<file path="config.mk">
export PLATFORM = ihp-sg13g2
export DESIGN_NAME = pc_unit
export DESIGN_NICKNAME = d
export VERILOG_FILES = /design/src/rtl/pc_pkg.sv /design/src/rtl/pc_ras.sv /design/src/rtl/pc_unit.sv
export SDC_FILE = /design/constraint.sdc
export NUM_CORES = 1
export LEC_CHECK = 0
export BUFFER_PORTS_ARGS = -buffer_cell sg13g2_buf_4
export CAP_MARGIN = 20
export CORE_MARGIN = 20
export CORE_UTILIZATION = 50
export DETAILED_ROUTE_END_ITERATION = 6
export PLACE_DENSITY_LB_ADDON = 0.05
export SLEW_MARGIN = 25
export SYNTH_ARGS = -nofsm -noshare
export SYNTH_HDL_FRONTEND = slang
export SYNTH_SLANG_ARGS = --single-unit
</file>
<file path="constraint.sdc">
create_clock -name Clock -period 2 [get_ports Clock]
set_input_delay 0 -clock Clock [delete_from_list [all_inputs] [get_ports Clock]]
set_output_delay 0 -clock Clock [all_outputs]
set_load 0.03 [all_outputs]
</file>
<file path="src/rtl/pc_pkg.sv">
// Shared encodings for the program-counter unit.
// Holds the next-PC mode constants and the control FSM state type.
package pc_pkg;

   localparam logic [2:0] SEQ    = 3'd0;
   localparam logic [2:0] BRANCH = 3'd1;
   localparam logic [2:0] JUMP   = 3'd2;
   localparam logic [2:0] CALL   = 3'd3;
   localparam logic [2:0] RET    = 3'd4;

   typedef enum logic [1:0] {
      BOOT  = 2'd0,
      RUN   = 2'd1,
      FAULT = 2'd2
   } pc_state_e;

endpackage

</file>
<file path="src/rtl/pc_ras.sv">
// Return-address stack: LIFO with one push or one pop per cycle.
// Illegal requests (push when full, pop when empty, or both together) are flagged and ignored.
module pc_ras
   import pc_pkg::*;
#(
   parameter int unsigned ADDR_W    = 11,
   parameter int unsigned RAS_DEPTH = 8,
   localparam int unsigned CNT_W    = $clog2(RAS_DEPTH + 1)
) (
   input  logic              clk_i,
   input  logic              rst_i,
   input  logic              push_i,
   input  logic              pop_i,
   input  logic [ADDR_W-1:0] push_data_i,
   output logic [ADDR_W-1:0] top_data_o,
   output logic              full_o,
   output logic              empty_o,
   output logic [CNT_W-1:0]  count_o,
   output logic              err_o
);

   localparam int unsigned IDX_W = $clog2(RAS_DEPTH);

   logic [ADDR_W-1:0] mem_q [RAS_DEPTH];
   logic [CNT_W-1:0]  count_q, count_d;
   logic [IDX_W-1:0]  top_idx, push_idx;
   logic              do_push, do_pop;

   assign full_o   = (count_q == CNT_W'(RAS_DEPTH));
   assign empty_o  = (count_q == '0);
   assign count_o  = count_q;

   assign push_idx   = IDX_W'(count_q);
   assign top_idx    = IDX_W'(count_q - CNT_W'(1));
   assign top_data_o = mem_q[top_idx];

   assign do_push = push_i & ~pop_i & ~full_o;
   assign do_pop  = pop_i & ~push_i & ~empty_o;
   assign err_o   = (push_i & pop_i) | (push_i & full_o) | (pop_i & empty_o);

   always_comb begin
      count_d = count_q;
      if (do_push) begin
         count_d = count_q + CNT_W'(1);
      end else if (do_pop) begin
         count_d = count_q - CNT_W'(1);
      end
   end

   always_ff @(posedge clk_i or posedge rst_i) begin
      if (rst_i) begin
         count_q <= '0;
      end else begin
         count_q <= count_d;
      end
   end

   // Storage needs no reset: the count alone decides which entries are live.
   always_ff @(posedge clk_i) begin
      if (do_push) begin
         mem_q[push_idx] <= push_data_i;
      end
   end

endmodule

</file>
<file path="src/rtl/pc_unit.sv">
// Program-counter unit: next-PC selection, boot/run/fault control and a return-address stack.
// Instrucao comes straight from a register, so every mode change takes effect one edge later.
module pc_unit
   import pc_pkg::*;
#(
   parameter int unsigned       ADDR_W       = 11,
   parameter int unsigned       RAS_DEPTH    = 8,
   parameter logic [ADDR_W-1:0] RESET_VECTOR = '0
) (
   input  logic                             Clock,
   input  logic                             Reset,
   input  logic                             Enable,
   input  logic [2:0]                       PCMode,
   input  logic [ADDR_W-1:0]                Target,
   input  logic [ADDR_W-1:0]                Offset,
   output logic [ADDR_W-1:0]                Instrucao,
   output logic                             StackFull,
   output logic                             StackEmpty,
   output logic                             Fault,
   output logic [$clog2(RAS_DEPTH+1)-1:0]   StackCount
);

   pc_state_e         state_q;
   logic [ADDR_W-1:0] pc_q, pc_d, seq_pc, ret_pc;
   logic              fault_q;
   logic              run_en, push_req, pop_req;
   logic              overflow, underflow, ras_err, stack_fault;

   assign run_en      = (state_q == RUN) && Enable;
   assign push_req    = run_en && (PCMode == CALL);
   assign pop_req     = run_en && (PCMode == RET);
   assign overflow    = push_req & StackFull;
   assign underflow   = pop_req & StackEmpty;
   assign stack_fault = overflow | underflow | ras_err;

   assign seq_pc = pc_q + ADDR_W'(1);

   // Unused mode encodings fall through to sequential fetch.
   always_comb begin
      pc_d = seq_pc;
      case (PCMode)
         BRANCH:     pc_d = seq_pc + Offset;
         JUMP, CALL: pc_d = Target;
         RET:        pc_d = ret_pc;
         default:    pc_d = seq_pc;
      endcase
   end

   always_ff @(posedge Clock or posedge Reset) begin
      if (Reset) begin
         state_q <= BOOT;
         pc_q    <= RESET_VECTOR;
         fault_q <= 1'b0;
      end else begin
         unique case (state_q)
            BOOT: begin
               if (Enable) begin
                  state_q <= RUN;
               end
            end
            RUN: begin
               if (Enable) begin
                  if (stack_fault) begin
                     state_q <= FAULT;
                     fault_q <= 1'b1;
                  end else begin
                     pc_q <= pc_d;
                  end
               end
            end
            FAULT: begin
               fault_q <= 1'b1;
            end
            default: begin
               state_q <= BOOT;
            end
         endcase
      end
   end

   pc_ras #(
      .ADDR_W    (ADDR_W),
      .RAS_DEPTH (RAS_DEPTH)
   ) u_ras (
      .clk_i       (Clock),
      .rst_i       (Reset),
      .push_i      (push_req),
      .pop_i       (pop_req),
      .push_data_i (seq_pc),
      .top_data_o  (ret_pc),
      .full_o      (StackFull),
      .empty_o     (StackEmpty),
      .count_o     (StackCount),
      .err_o       (ras_err)
   );

   assign Instrucao = pc_q;
   assign Fault     = fault_q;

endmodule

</file>
==> results of run 1 <==
layout make-up:
| class | count | area (um^2) |
|---|---|---|
| fill | 1108 | 8150 |
| sequential | 106 | 5190 |
| multi-input combinational | 465 | 5150 |
| timing repair buffer | 120 | 1220 |
| clock buffer | 17 | 749 |
| tie | 88 | 639 |
| inverter | 18 | 98.0 |
| clock inverter | 6 | 32.7 |
flip-flops by register name (all words and copies together) (netlist names):
signal / count
u_ras.mem_q: 88
Fault: 1
state_q: 2
Instrucao: 11
u_ras.count_o: 4
timing repair:
action                     CTS  global route
setup buffers                0             0
setup endpoints to repair    0             0
hold endpoints to repair     2             0
hold buffers                 2             0
how the worst max path moves through the flow:
stage                                      endpoint  slack, ns  cells past startpoint
after floorplan           Instrucao[10]$_DFFE_PP0P_       0.24                     10
after global placement     Instrucao[8]$_DFFE_PP0P_       0.27                     10
after detailed placement   Instrucao[8]$_DFFE_PP0P_       0.18                      9
after CTS                  Instrucao[8]$_DFFE_PP0P_       0.17                      9
after global routing       Instrucao[8]$_DFFE_PP0P_      0.008                      9
final                      Instrucao[8]$_DFFE_PP0P_       0.13                      9
layout by cell type, fill, tap and decap left out, types with 20 or more instances in the layout:
cell and count:
a21oi_1 69, buf_1 71, buf_4 45, dfrbpq_1 106, inv_1 24, mux4_1 22
nand2_1 65, nor2_1 78, nor3_1 20, o21ai_1 67, tiehi 88, xnor2_1 22
per-layer routing:
| metal | GRT usage [%] | up-vias | routed length, um |
|---|---|---|---|
| Metal2 | 20.1 | 2337 | 11000 |
| Metal4 | 0.163 | 2 | 608 |
| Metal3 | 12.4 | 109 | 9080 |
| Metal5 | 0 | - | 3 |
| Metal1 | - | 2631 | - |
critical path: stages, from the launching register on:
cell and delay, ns:
dfrbpq_1 0.21, nand3_1 0.17, nor4_2 0.27, xnor2_1 0.23, xnor2_1 0.21, and3_1 0.15
o21ai_1 0.10, nand3_1 0.13, nor3_1 0.14, a221oi_1 0.11
power groups by stage:
stage / registers (W) / logic, W / clock network (W)
finish: 0.00420 / 0.00256 / 0.00182
global route: 0.00426 / 0.00281 / 0.00193
CTS: 0.00420 / 0.00258 / 0.00185
detailed placement: 0.00423 / 0.00256 / 0
global placement: 0.00422 / 0.00252 / 0
floorplan: 0.00421 / 0.00187 / 0
logic make-up (layout without fill, tap and decap cells):
logic type | count (synthesis) | after routing | synth area share (%)
buffers and inverters | 88 | 161 | 5.78
xor gates and xnor gates | 31 | 31 | 4.10
and+or+nand+nor | 227 | 227 | 17.3
AOI/OAI and AO/OA | 167 | 167 | 14.9
DFF | 106 | 106 | 47.3
muxes | 40 | 40 | 10.6
other | 1 | 88 | 0.0661
through the flow:
step / utilization, % / area [um^2]
floorplan: - / 11600
global placement: 57.8 / 12300
detailed placement: 57.8 / 12300
CTS: 61.6 / 13100
global route: 61.6 / 13100
finish: 61.6 / 13100
==> metrics.md, run 1 <==
| Metric | Value |
|---|---|
| Reg power frac | `48.9%` |
| Ports | `46` |
| Crit path max fanout | `6` |
| Synth top area share | `47.3%` |
| Crit path from | `Instrucao[2]$_DFFE_PP0P_` |
| Crit. End Element | `flop` |
| Final Skew | `0.00524 ns` |
| HP Start | `Offset[9]` |
| Max-cap viol count | `0` |
| Relative slew slack | `83.7%` |
| DR vias/cell | `6.19` |
| Worst Hold Path Cells | `4` |
| Largest net degree at the start of global routing | `17` |
| Clock sink count | `106` |
| DRT Wirelength | `20700 um` |
| Vias | `5079` |
| Non-filler cells, final | `820` |
| Worst R2R End | `Instrucao[8]$_DFFE_PP0P_` |
| Clock power frac | `21.2%` |
| H-tree depth | `4` |
| TritonCTS clock tree | `built` |
| DRT antenna net count | `0` |
| Synth unique cells | `32` |
| Setup ws final | `0.132 ns` |
| Required @ worst endpoint | `2.17 ns` |
| Tcrit/Tclk final | `93.4%` |
| Mapped Cells | `660` |
| Crit path DAT | `2.03 ns` |
| Max Clk Rate | `535 MHz` |
| Register bit total from synthesis | `106` |
| Pint | `0.00636 W` |
| Setup violations, final | `0` |
| Vias in the first global route | `5028` |
| Worst vdd ir | `10.0 mV` |
| Failing checks | `fanout limit` |
| Warnings, synthesis | `1` |
| Hold Path Class | `in2reg` |
| Reg2Reg Setup Slack | `0.13 ns` |
| DRT iter0 DRCs | `259` |
| Logic pwr share | `29.9%` |
| CTS buffer count | `17` |
| Area grow syn2layout | `19.1%` |
| Syn Area/Cell | `16.6 um^2` |
| Post-cts sizing count | `0` |
| R2r startpoint | `Instrucao[2]$_DFFE_PP0P_` |
| Die W | `188 um` |
| WL per Instance | `25.2 um` |
| Floorplan row count | `38` |
| Synthesized area | `11000 um^2` |
| Hold_ws | `0.0210 ns` |
| Share of cells above drive strength 1 | `8.29%` |
| Main synth FF type | `dfrbpq_1` |
| Setup CP Type | `reg2reg` |
| WHS Endpoint | `Instrucao[10]$_DFFE_PP0P_` |
| DP HPWL | `16300 um` |
| Leakage | `585 nW` |
| Kind of start point of the critical path | `flop` |
| Drt drc | `0` |
| Max Root-Sink Buffers | `2` |
| Max Slew Vio Count | `0` |
| Status | `finished, violations left` |
| Area contributors post-synth | `dfrbpq_1, mux4_1, a21oi_1` |
| Clk slew on worst S/H paths | `0.03 ns` |
| GRT Residual Overflow | `0` |
| Dpl ws | `0.178 ns` |
| Worst slew pin tran | `0.408 ns` |
| RSZ-0062 raised after global routing | `no` |
| Placer congestion estimate | `0.536` |
| Switching Share | `26.0%` |
| Skew-Pair Late Insertion Delay | `0.30 ns` |
| Core area | `21200 um^2` |
| GRT Total Usage | `7.95%` |
| # Taps | `0` |
| Total Power | `0.00859 W` |
| Sw Pwr | `0.00223 W` |
| Die ar. | `35400 um^2` |
| First-pass GRT wire length | `32600 um` |
| Biggest area consumer among synthesized cells | `dfrbpq_1` |
| Layout Nets | `844` |
| Root buf cell | `buf_8` |
| Setup TNS Final | `0 ns` |
| R2R depth | `9` |
| Initial Util | `51.7%` |
| Max-fanout violation count | `1` |
| Ant. Diodes | `0` |
| Sequential-to-total area share from yosys stat | `47.3%` |
| Top-count cell post-synth | `dfrbpq_1` |
| Dpl cells | `795` |
| Initial antenna violation count | `0` |
| Power Dens Cells | `656 nW/um^2` |
| Post-synth top cells | `dfrbpq_1, nor2_1, a21oi_1` |
| Final Hold Vio Count | `0` |
| Die height | `188 um` |
| Number of port buffers | `45` |
| Drt first pass iters | `4` |
| Final worst path period need | `1.87 ns` |
No activity file was read; power rests on OpenSTA's default activity.
==> inputs of run 2 (changes only) <==
--- a/config.mk
+++ b/config.mk
@@ -8,7 +8,7 @@
 export BUFFER_PORTS_ARGS = -buffer_cell sg13g2_buf_4
 export CAP_MARGIN = 20
 export CORE_MARGIN = 20
-export CORE_UTILIZATION = 50
+export CORE_UTILIZATION = 35
 export DETAILED_ROUTE_END_ITERATION = 6
 export PLACE_DENSITY_LB_ADDON = 0.05
 export SLEW_MARGIN = 25
==> run 2 against run 1 <==
Compared with the run above: the run still ends with fanout limit unresolved; hold slack improved by 0.0099 ns; clock skew is 0.00098 ns higher; wire length grew 11%; utilization shrank 19 points; sequential power is essentially flat; first-iteration DRC count decreased by 20%; final area rose by 0.93%; sequential share of layout area is 0.37 points lower; critical path depth did not move; worst setup slack better by 0.076 ns; critical path type unchanged; largest cell class unchanged; largest power group unchanged; highest routed layer is now Metal4.
==> metrics.md, run 2 (synthesis gave the netlist of run 1 again) <==
| Metric | Value |
|---|---|
| Status | `finished, violations left` |
| Failing checks | `fanout limit` |
| Dpl ws | `0.234 ns (+0.0562 ns)` |
| Clock power frac | `21.1% (about the same)` |
| Reg2Reg Setup Slack | `0.21 ns (+0.08 ns)` |
| GRT Residual Overflow | `0 (unchanged)` |
| Drt drc | `0 (unchanged)` |
| Max incr delay on CP | `0.25 ns (-0.02 ns)` |
| Layout Nets | `851 (+0.83%)` |
| Vias in the first global route | `5154 (+2.5%)` |
| CTS buffer count | `17 (unchanged)` |
| WL per Instance | `27.7 um (+10%)` |
| Ant. Diodes | `0 (unchanged)` |
| First-pass GRT wire length | `35500 um (+8.9%)` |
| Hold Path Class | `in2reg` |
| Final Hold Vio Count | `0 (unchanged)` |
| Ports | `46 (unchanged)` |
| Worst slew pin tran | `0.498 ns (+0.0898 ns)` |
| Worst vdd ir | `5.86 mV (-41%)` |
| Cell family with most CP delay | `compound AO/OA/AOI/OAI gates` |
| Max-cap viol count | `0 (unchanged)` |
| Post-cts sizing count | `0 (unchanged)` |
| Max FFs per register | `88 (unchanged)` |
| DRT Wirelength | `22900 um (+11%)` |
| RSZ-0062 raised after global routing | `no` |
| Core area | `30700 um^2 (+45%)` |
| Share of cells above drive strength 1 | `9.92% (+1.6 points)` |
| Total Power | `0.00868 W (+1.0%)` |
| Setup TNS Final | `0 ns (unchanged)` |
| Setup ws final | `0.208 ns (+0.0757 ns)` |
| Crit path DAT | `1.95 ns (-0.08 ns)` |
| TritonCTS clock tree | `built` |
| CP Buf/Inv Count | `0 (unchanged)` |
| Clk slew on worst S/H paths | `0.03 ns (about the same)` |
| Leakage | `1160 nW (+99%)` |
| # Taps | `0 (unchanged)` |
| Reg power frac | `48.3% (-0.6 points)` |
| Crit path max fanout | `7 (+1)` |
| Max Root-Sink Buffers | `2 (unchanged)` |
| Commonest cells after routing, fill and taps aside | `dfrbpq_1, tiehi, nor2_1` |
| DRT iter0 DRCs | `206 (-20%)` |
| DP HPWL | `18200 um (+11%)` |
| Logic pwr share | `30.6% (+0.7 points)` |
| Placer congestion estimate | `0.532 (-0.67%)` |
| Area grow syn2layout | `20.2%` |
| Largest net degree at the start of global routing | `17 (unchanged)` |
| Final worst path period need | `1.79 ns (-0.0757 ns)` |
| Drt first pass iters | `4 (unchanged)` |
| Die height | `217 um (+15%)` |
| Critical Path Slowest Stage Cell | `or4_1` |
| Number of port buffers | `45 (unchanged)` |
| Setup CP Type | `reg2reg` |
| Max Slew Vio Count | `0 (unchanged)` |
| GRT Total Usage | `6.59% (-1.4 points)` |
| Worst path cell trace | `o21ai_1 -> a221oi_1 -> a21oi_1 -> nor4_2 -> o21ai_1 -> or4_1 -> nand3_1 -> nor3_1 -> a221oi_1` |
| Fillcell total | `1873 (+69%)` |
| Pint | `0.00639 W (+0.55%)` |
| Final Skew | `0.00622 ns (+0.000985 ns)` |
| Max Clk Rate | `558 MHz (+4.2%)` |
| Sw Pwr | `0.00228 W (+2.4%)` |
| Initial Util | `35.8% (-16 points)` |
| H-tree depth | `4 (unchanged)` |
| Dpl cells | `801 (+0.75%)` |
| Clock sink count | `106 (unchanged)` |
| DR vias/cell | `6.12 (-1.2%)` |
| Skew-Pair Late Insertion Delay | `0.30 ns (about the same)` |
| Vias | `5061 (-0.35%)` |
| Die ar. | `47200 um^2 (+33%)` |
| Setup violations, final | `0 (unchanged)` |
| Commonest non-fill, non-tap cell in the layout | `dfrbpq_1` |
| Crit. End Element | `flop` |
| Max-fanout violation count | `1 (unchanged)` |
| Kind of start point of the critical path | `flop` |
| Initial antenna violation count | `0 (unchanged)` |
| Relative slew slack | `80.1% (-3.6 points)` |
| Die W | `217 um (+15%)` |
| Tcrit/Tclk final | `89.6% (-3.8 points)` |
| Non-filler cells, final | `827 (+0.85%)` |
| DRT antenna net count | `0 (unchanged)` |
| Biggest register | `u_ras.mem_q` |
| Floorplan row count | `46 (+21%)` |
| Power Dens Cells | `657 nW/um^2 (+0.10%)` |
| Root buf cell | `buf_8` |
| Switching Share | `26.3% (+0.34 points)` |
| Required @ worst endpoint | `2.16 ns (about the same)` |
| Util after Layout | `43.0% (-19 points)` |
-- run 2: layout make-up --
type / count / area [um^2] / share of cell area, %
inverter: 18 / 98.0 / 0.742
clock buffer: 17 / 749 / 5.67
tie: 88 / 639 / 4.84
clock inverter: 6 / 32.7 / 0.247
timing repair buffer: 127 / 1340 / 10.2
sequential: 106 / 5190 / 39.3
multi-input combinational: 465 / 5150 / 39.0
-- run 2: path summary, 6_finish.rpt --
check                                          from                        to  cells after the start
hold / removal                            Target[5]  Instrucao[5]$_DFFE_PP0P_                      5
setup reg to reg           Instrucao[0]$_DFFE_PP0P_  Instrucao[8]$_DFFE_PP0P_                      9
hold reg to reg              state_q[1]$_DFFE_PP0P_    state_q[0]$_DFFE_PP0P_                      1
max in group asynchronous                     Reset  Instrucao[6]$_DFFE_PP0P_                      3
setup / recovery           Instrucao[0]$_DFFE_PP0P_  Instrucao[8]$_DFFE_PP0P_                      9
min in group asynchronous                     Reset    state_q[0]$_DFFE_PP0P_                      2
-- run 2: power groups by stage --
stage	logic (W)	registers, W	clock network (W)
after detailed placement	0.00267	0.00423	0
after global routing	0.00293	0.00426	0.00196
after CTS	0.00268	0.00420	0.00188
after global placement	0.00264	0.00422	0
after floorplan	0.00187	0.00421	0
final	0.00265	0.00419	0.00183
-- run 2: metal layers --
metal | share of wire [%] | global-route usage, % | wire length [um]
Metal5 | 0 | 0 | 0
Metal4 | 3.6 | 0.326 | 832
Metal3 | 45 | 10.7 | 10400
Metal2 | 51 | 15.9 | 11700
-- run 2: stage by stage --
stage | hold slack [ns] | instance area [um^2]
finish | 0.0309 | 13200
global route | 0.0351 | 13200
CTS | 0.0107 | 13200
detailed placement | 0.182 | 12400
global placement | 0.182 | 12400
floorplan | 0.111 | 11600
-- run 2: tightest hold or removal path: cells and delay by family --
kind                   cells  cell delay, ns
buffers and inverters      2            0.10
AO/OA/AOI/OAI              3            0.17
-- run 2: what timing repair did --
| item | in CTS | in global routing |
|---|---|---|
| hold buffers | 3 | 0 |
| setup buffers | 0 | 0 |
| endpoints found under the hold margin | 3 | 0 |
| setup endpoints to repair | 0 | 0 |
==> inputs of run 3 (changes only) <==
--- a/config.mk
+++ b/config.mk
@@ -7,6 +7,8 @@
 export LEC_CHECK = 0
 export BUFFER_PORTS_ARGS = -buffer_cell sg13g2_buf_4
 export CAP_MARGIN = 20
+export CELL_PAD_IN_SITES_DETAIL_PLACEMENT = 0
+export CELL_PAD_IN_SITES_GLOBAL_PLACEMENT = 1
 export CORE_MARGIN = 20
 export CORE_UTILIZATION = 35
 export DETAILED_ROUTE_END_ITERATION = 6
==> run 3 against run 2 <==
Compared with the run above: the flow still finishes with violations (fanout limit); worst setup slack lost 0.0047 ns; die area is the same; clock-buffer cell count is the same; maximum frequency shrank 0.26%; global-route usage grew 0.088 points; hold slack lost 0.011 ns; clock power is essentially flat; power grew 0.15%; via count shrank 1.7%; cell count shrank 0.48%; sequential share of layout area grew 0.11 points; clock skew grew 0.0056 ns; critical endpoint is now Instrucao[9]$_DFFE_PP0P_; largest cell class unchanged; largest power group unchanged; highest routed layer is now Metal5.
==> metrics.md, run 3 (synthesis gave the netlist of run 1 again) <==
| Metric | Value |
|---|---|
| Placer congestion estimate | `0.537 (+0.85%)` |
| TritonCTS clock tree | `built` |
| First-pass GRT wire length | `35900 um (+0.91%)` |
| Tcrit/Tclk final | `89.8% (+0.24 points)` |
| Setup violations, final | `0 (unchanged)` |
| Max Slew Vio Count | `0 (unchanged)` |
| Floorplan row count | `46 (unchanged)` |
| Drt first pass iters | `4 (unchanged)` |
| Initial antenna violation count | `0 (unchanged)` |
| Max-cap viol count | `0 (unchanged)` |
| Max-fanout violation count | `1 (unchanged)` |
| Share of cells above drive strength 1 | `9.23% (-0.68 points)` |
| DRT antenna net count | `0 (unchanged)` |
| Worst vdd ir | `12.9 mV (+120%)` |
| Ant. Diodes | `0 (unchanged)` |
| DR vias/cell | `6.04 (-1.2%)` |
| Dpl ws | `0.144 ns (-0.0904 ns)` |
| Hold Path Class | `in2reg` |
| Final worst path period need | `1.80 ns (+0.00473 ns)` |
| Reg2Reg Setup Slack | `0.20 ns (about the same)` |
| Largest net degree at the start of global routing | `17 (unchanged)` |
| Final Hold Vio Count | `0 (unchanged)` |
| H-tree depth | `4 (unchanged)` |
| Clock sink count | `106 (unchanged)` |
| Required @ worst endpoint | `2.18 ns (+0.02 ns)` |
| Crit path max fanout | `7 (unchanged)` |
| Kind of start point of the critical path | `flop` |
| Leakage | `1170 nW (+0.21%)` |
| Vias in the first global route | `5263 (+2.1%)` |
| Biggest register | `u_ras.mem_q` |
| DRT Wirelength | `23000 um (about the same)` |
| Core area | `30700 um^2 (unchanged)` |
| Drt drc | `0 (unchanged)` |
| Setup ws final | `0.203 ns (-0.00473 ns)` |
| Commonest non-fill, non-tap cell in the layout | `dfrbpq_1` |
| Non-filler cells, final | `823 (-0.48%)` |
| GRT Residual Overflow | `0 (unchanged)` |
| Status | `finished, violations left` |
| Die height | `217 um (unchanged)` |
| R2r startpoint | `Instrucao[2]$_DFFE_PP0P_` |
| Max Root-Sink Buffers | `2 (unchanged)` |
| Die W | `217 um (unchanged)` |
| Commonest cells after routing, fill and taps aside | `dfrbpq_1, tiehi, nor2_1` |
| Failing checks | `fanout limit` |
| Relative slew slack | `70.5% (-9.6 points)` |
| Ports | `46 (unchanged)` |
| Setup CP Type | `reg2reg` |
| Vias | `4974 (-1.7%)` |
| Worst slew pin tran | `0.740 ns (+0.242 ns)` |
| RSZ-0062 raised after global routing | `no` |
| CTS buffer count | `17 (unchanged)` |
| WL per Instance | `27.9 um (+0.55%)` |
| Crit. End Element | `flop` |
| Initial Util | `35.8% (unchanged)` |
| R2R depth | `10 (+1)` |
| Clk slew on worst S/H paths | `0.03 ns (about the same)` |
| Layout Nets | `847 (-0.47%)` |
| DRT iter0 DRCs | `161 (-22%)` |
| Power Dens Cells | `660 nW/um^2 (+0.42%)` |
| Max Clk Rate | `556 MHz (-0.26%)` |
| Area grow syn2layout | `19.8%` |
| DP HPWL | `18100 um (-0.62%)` |
| Hold_ws | `0.0196 ns (-0.0113 ns)` |
| Critical Path Sink | `Instrucao[9]$_DFFE_PP0P_` |
| Skew-Pair Late Insertion Delay | `0.31 ns (about the same)` |
| Setup TNS Final | `0 ns (unchanged)` |
| Worst R2R End | `Instrucao[9]$_DFFE_PP0P_` |
| Crit path DAT | `1.98 ns (+0.03 ns)` |
| Root buf cell | `buf_8` |
| Number of port buffers | `45 (unchanged)` |
| # Taps | `0 (unchanged)` |
| Max FFs per register | `88 (unchanged)` |
| GRT Total Usage | `6.67% (+0.088 points)` |
| Dpl cells | `795 (-0.75%)` |
| Final Skew | `0.0118 ns (+0.00558 ns)` |
| Die ar. | `47200 um^2 (unchanged)` |
| Crit path from | `Instrucao[2]$_DFFE_PP0P_` |
==> run 3: cell count changes in the layout (fill, tap and decap cells not counted), sizes merged <==
cell	delta
buf	-4
==> run 3: report_power, final <==
| part | internal, W | switching [W] |
|---|---|---|
| Clock | 0.00121 | 0.000642 |
| Combinational | 0.00128 | 0.00133 |
| Sequential | 0.00390 | 0.000323 |
==> run 3: how the worst min path moves through the flow <==
stage / slack, ns / from / cells past startpoint / endpoint
floorplan: 0.11 / Enable / 2 / state_q[0]$_DFFE_PP0P_
global placement: 0.18 / Enable / 3 / state_q[0]$_DFFE_PP0P_
detailed placement: 0.18 / Enable / 3 / state_q[0]$_DFFE_PP0P_
CTS: 0.0003 / Offset[9] / 4 / Instrucao[10]$_DFFE_PP0P_
global route: 0.002 / Target[9] / 4 / Instrucao[9]$_DFFE_PP0P_
finish: 0.02 / Target[5] / 5 / Instrucao[5]$_DFFE_PP0P_
==> run 3: stage by stage <==
stage	cell area, um^2	util [%]	power, W
after CTS	13100	42.8	0.00876
after floorplan	11600	-	0.00608
final	13200	42.9	0.00869
after global placement	12300	40.1	0.00685
after detailed placement	12300	40.1	0.00689
after global routing	13200	42.9	0.00915
==> run 3: critical path: stages, from the launching register on <==
cell	delay, ns
dfrbpq_1	0.23
and3_1	0.19
a221oi_1	0.21
a21oi_1	0.15
nor4_2	0.22
o21ai_1	0.16
buf_1	0.12
nor3_1	0.14
nor3_2	0.09
xnor2_1	0.11
a21oi_1	0.08
==> run 3: what timing repair did <==
action / 4_1_cts / 5_1_grt
setup buffers: 0 / 2
setup endpoints to repair: 0 / 1
hold buffers: 2 / 1
gates resized for setup: 0 / 0
endpoints found under the hold margin: 2 / 1
==> run 3: area by class of cell <==
type / count / area (um^2)
Clock buffer: 17 / 749
Clock inverter: 6 / 32.7
Fill cell: 1880 / 17500
Inverter: 18 / 98.0
Multi-Input combinational cell: 465 / 5150
Sequential cell: 106 / 5190
Tie cell: 88 / 639
Timing Repair Buffer: 123 / 1300
==> run 3: routing by layer <==
layer | routed length, um | up-vias | GRT usage (%) | share of wire (%)
Metal5 | 16 | - | 0 | 0.070
Metal4 | 515 | 2 | 0.121 | 2.2
Metal3 | 10700 | 73 | 11.2 | 46
Metal2 | 11800 | 2269 | 15.9 | 51
Metal1 | - | 2630 | - | -
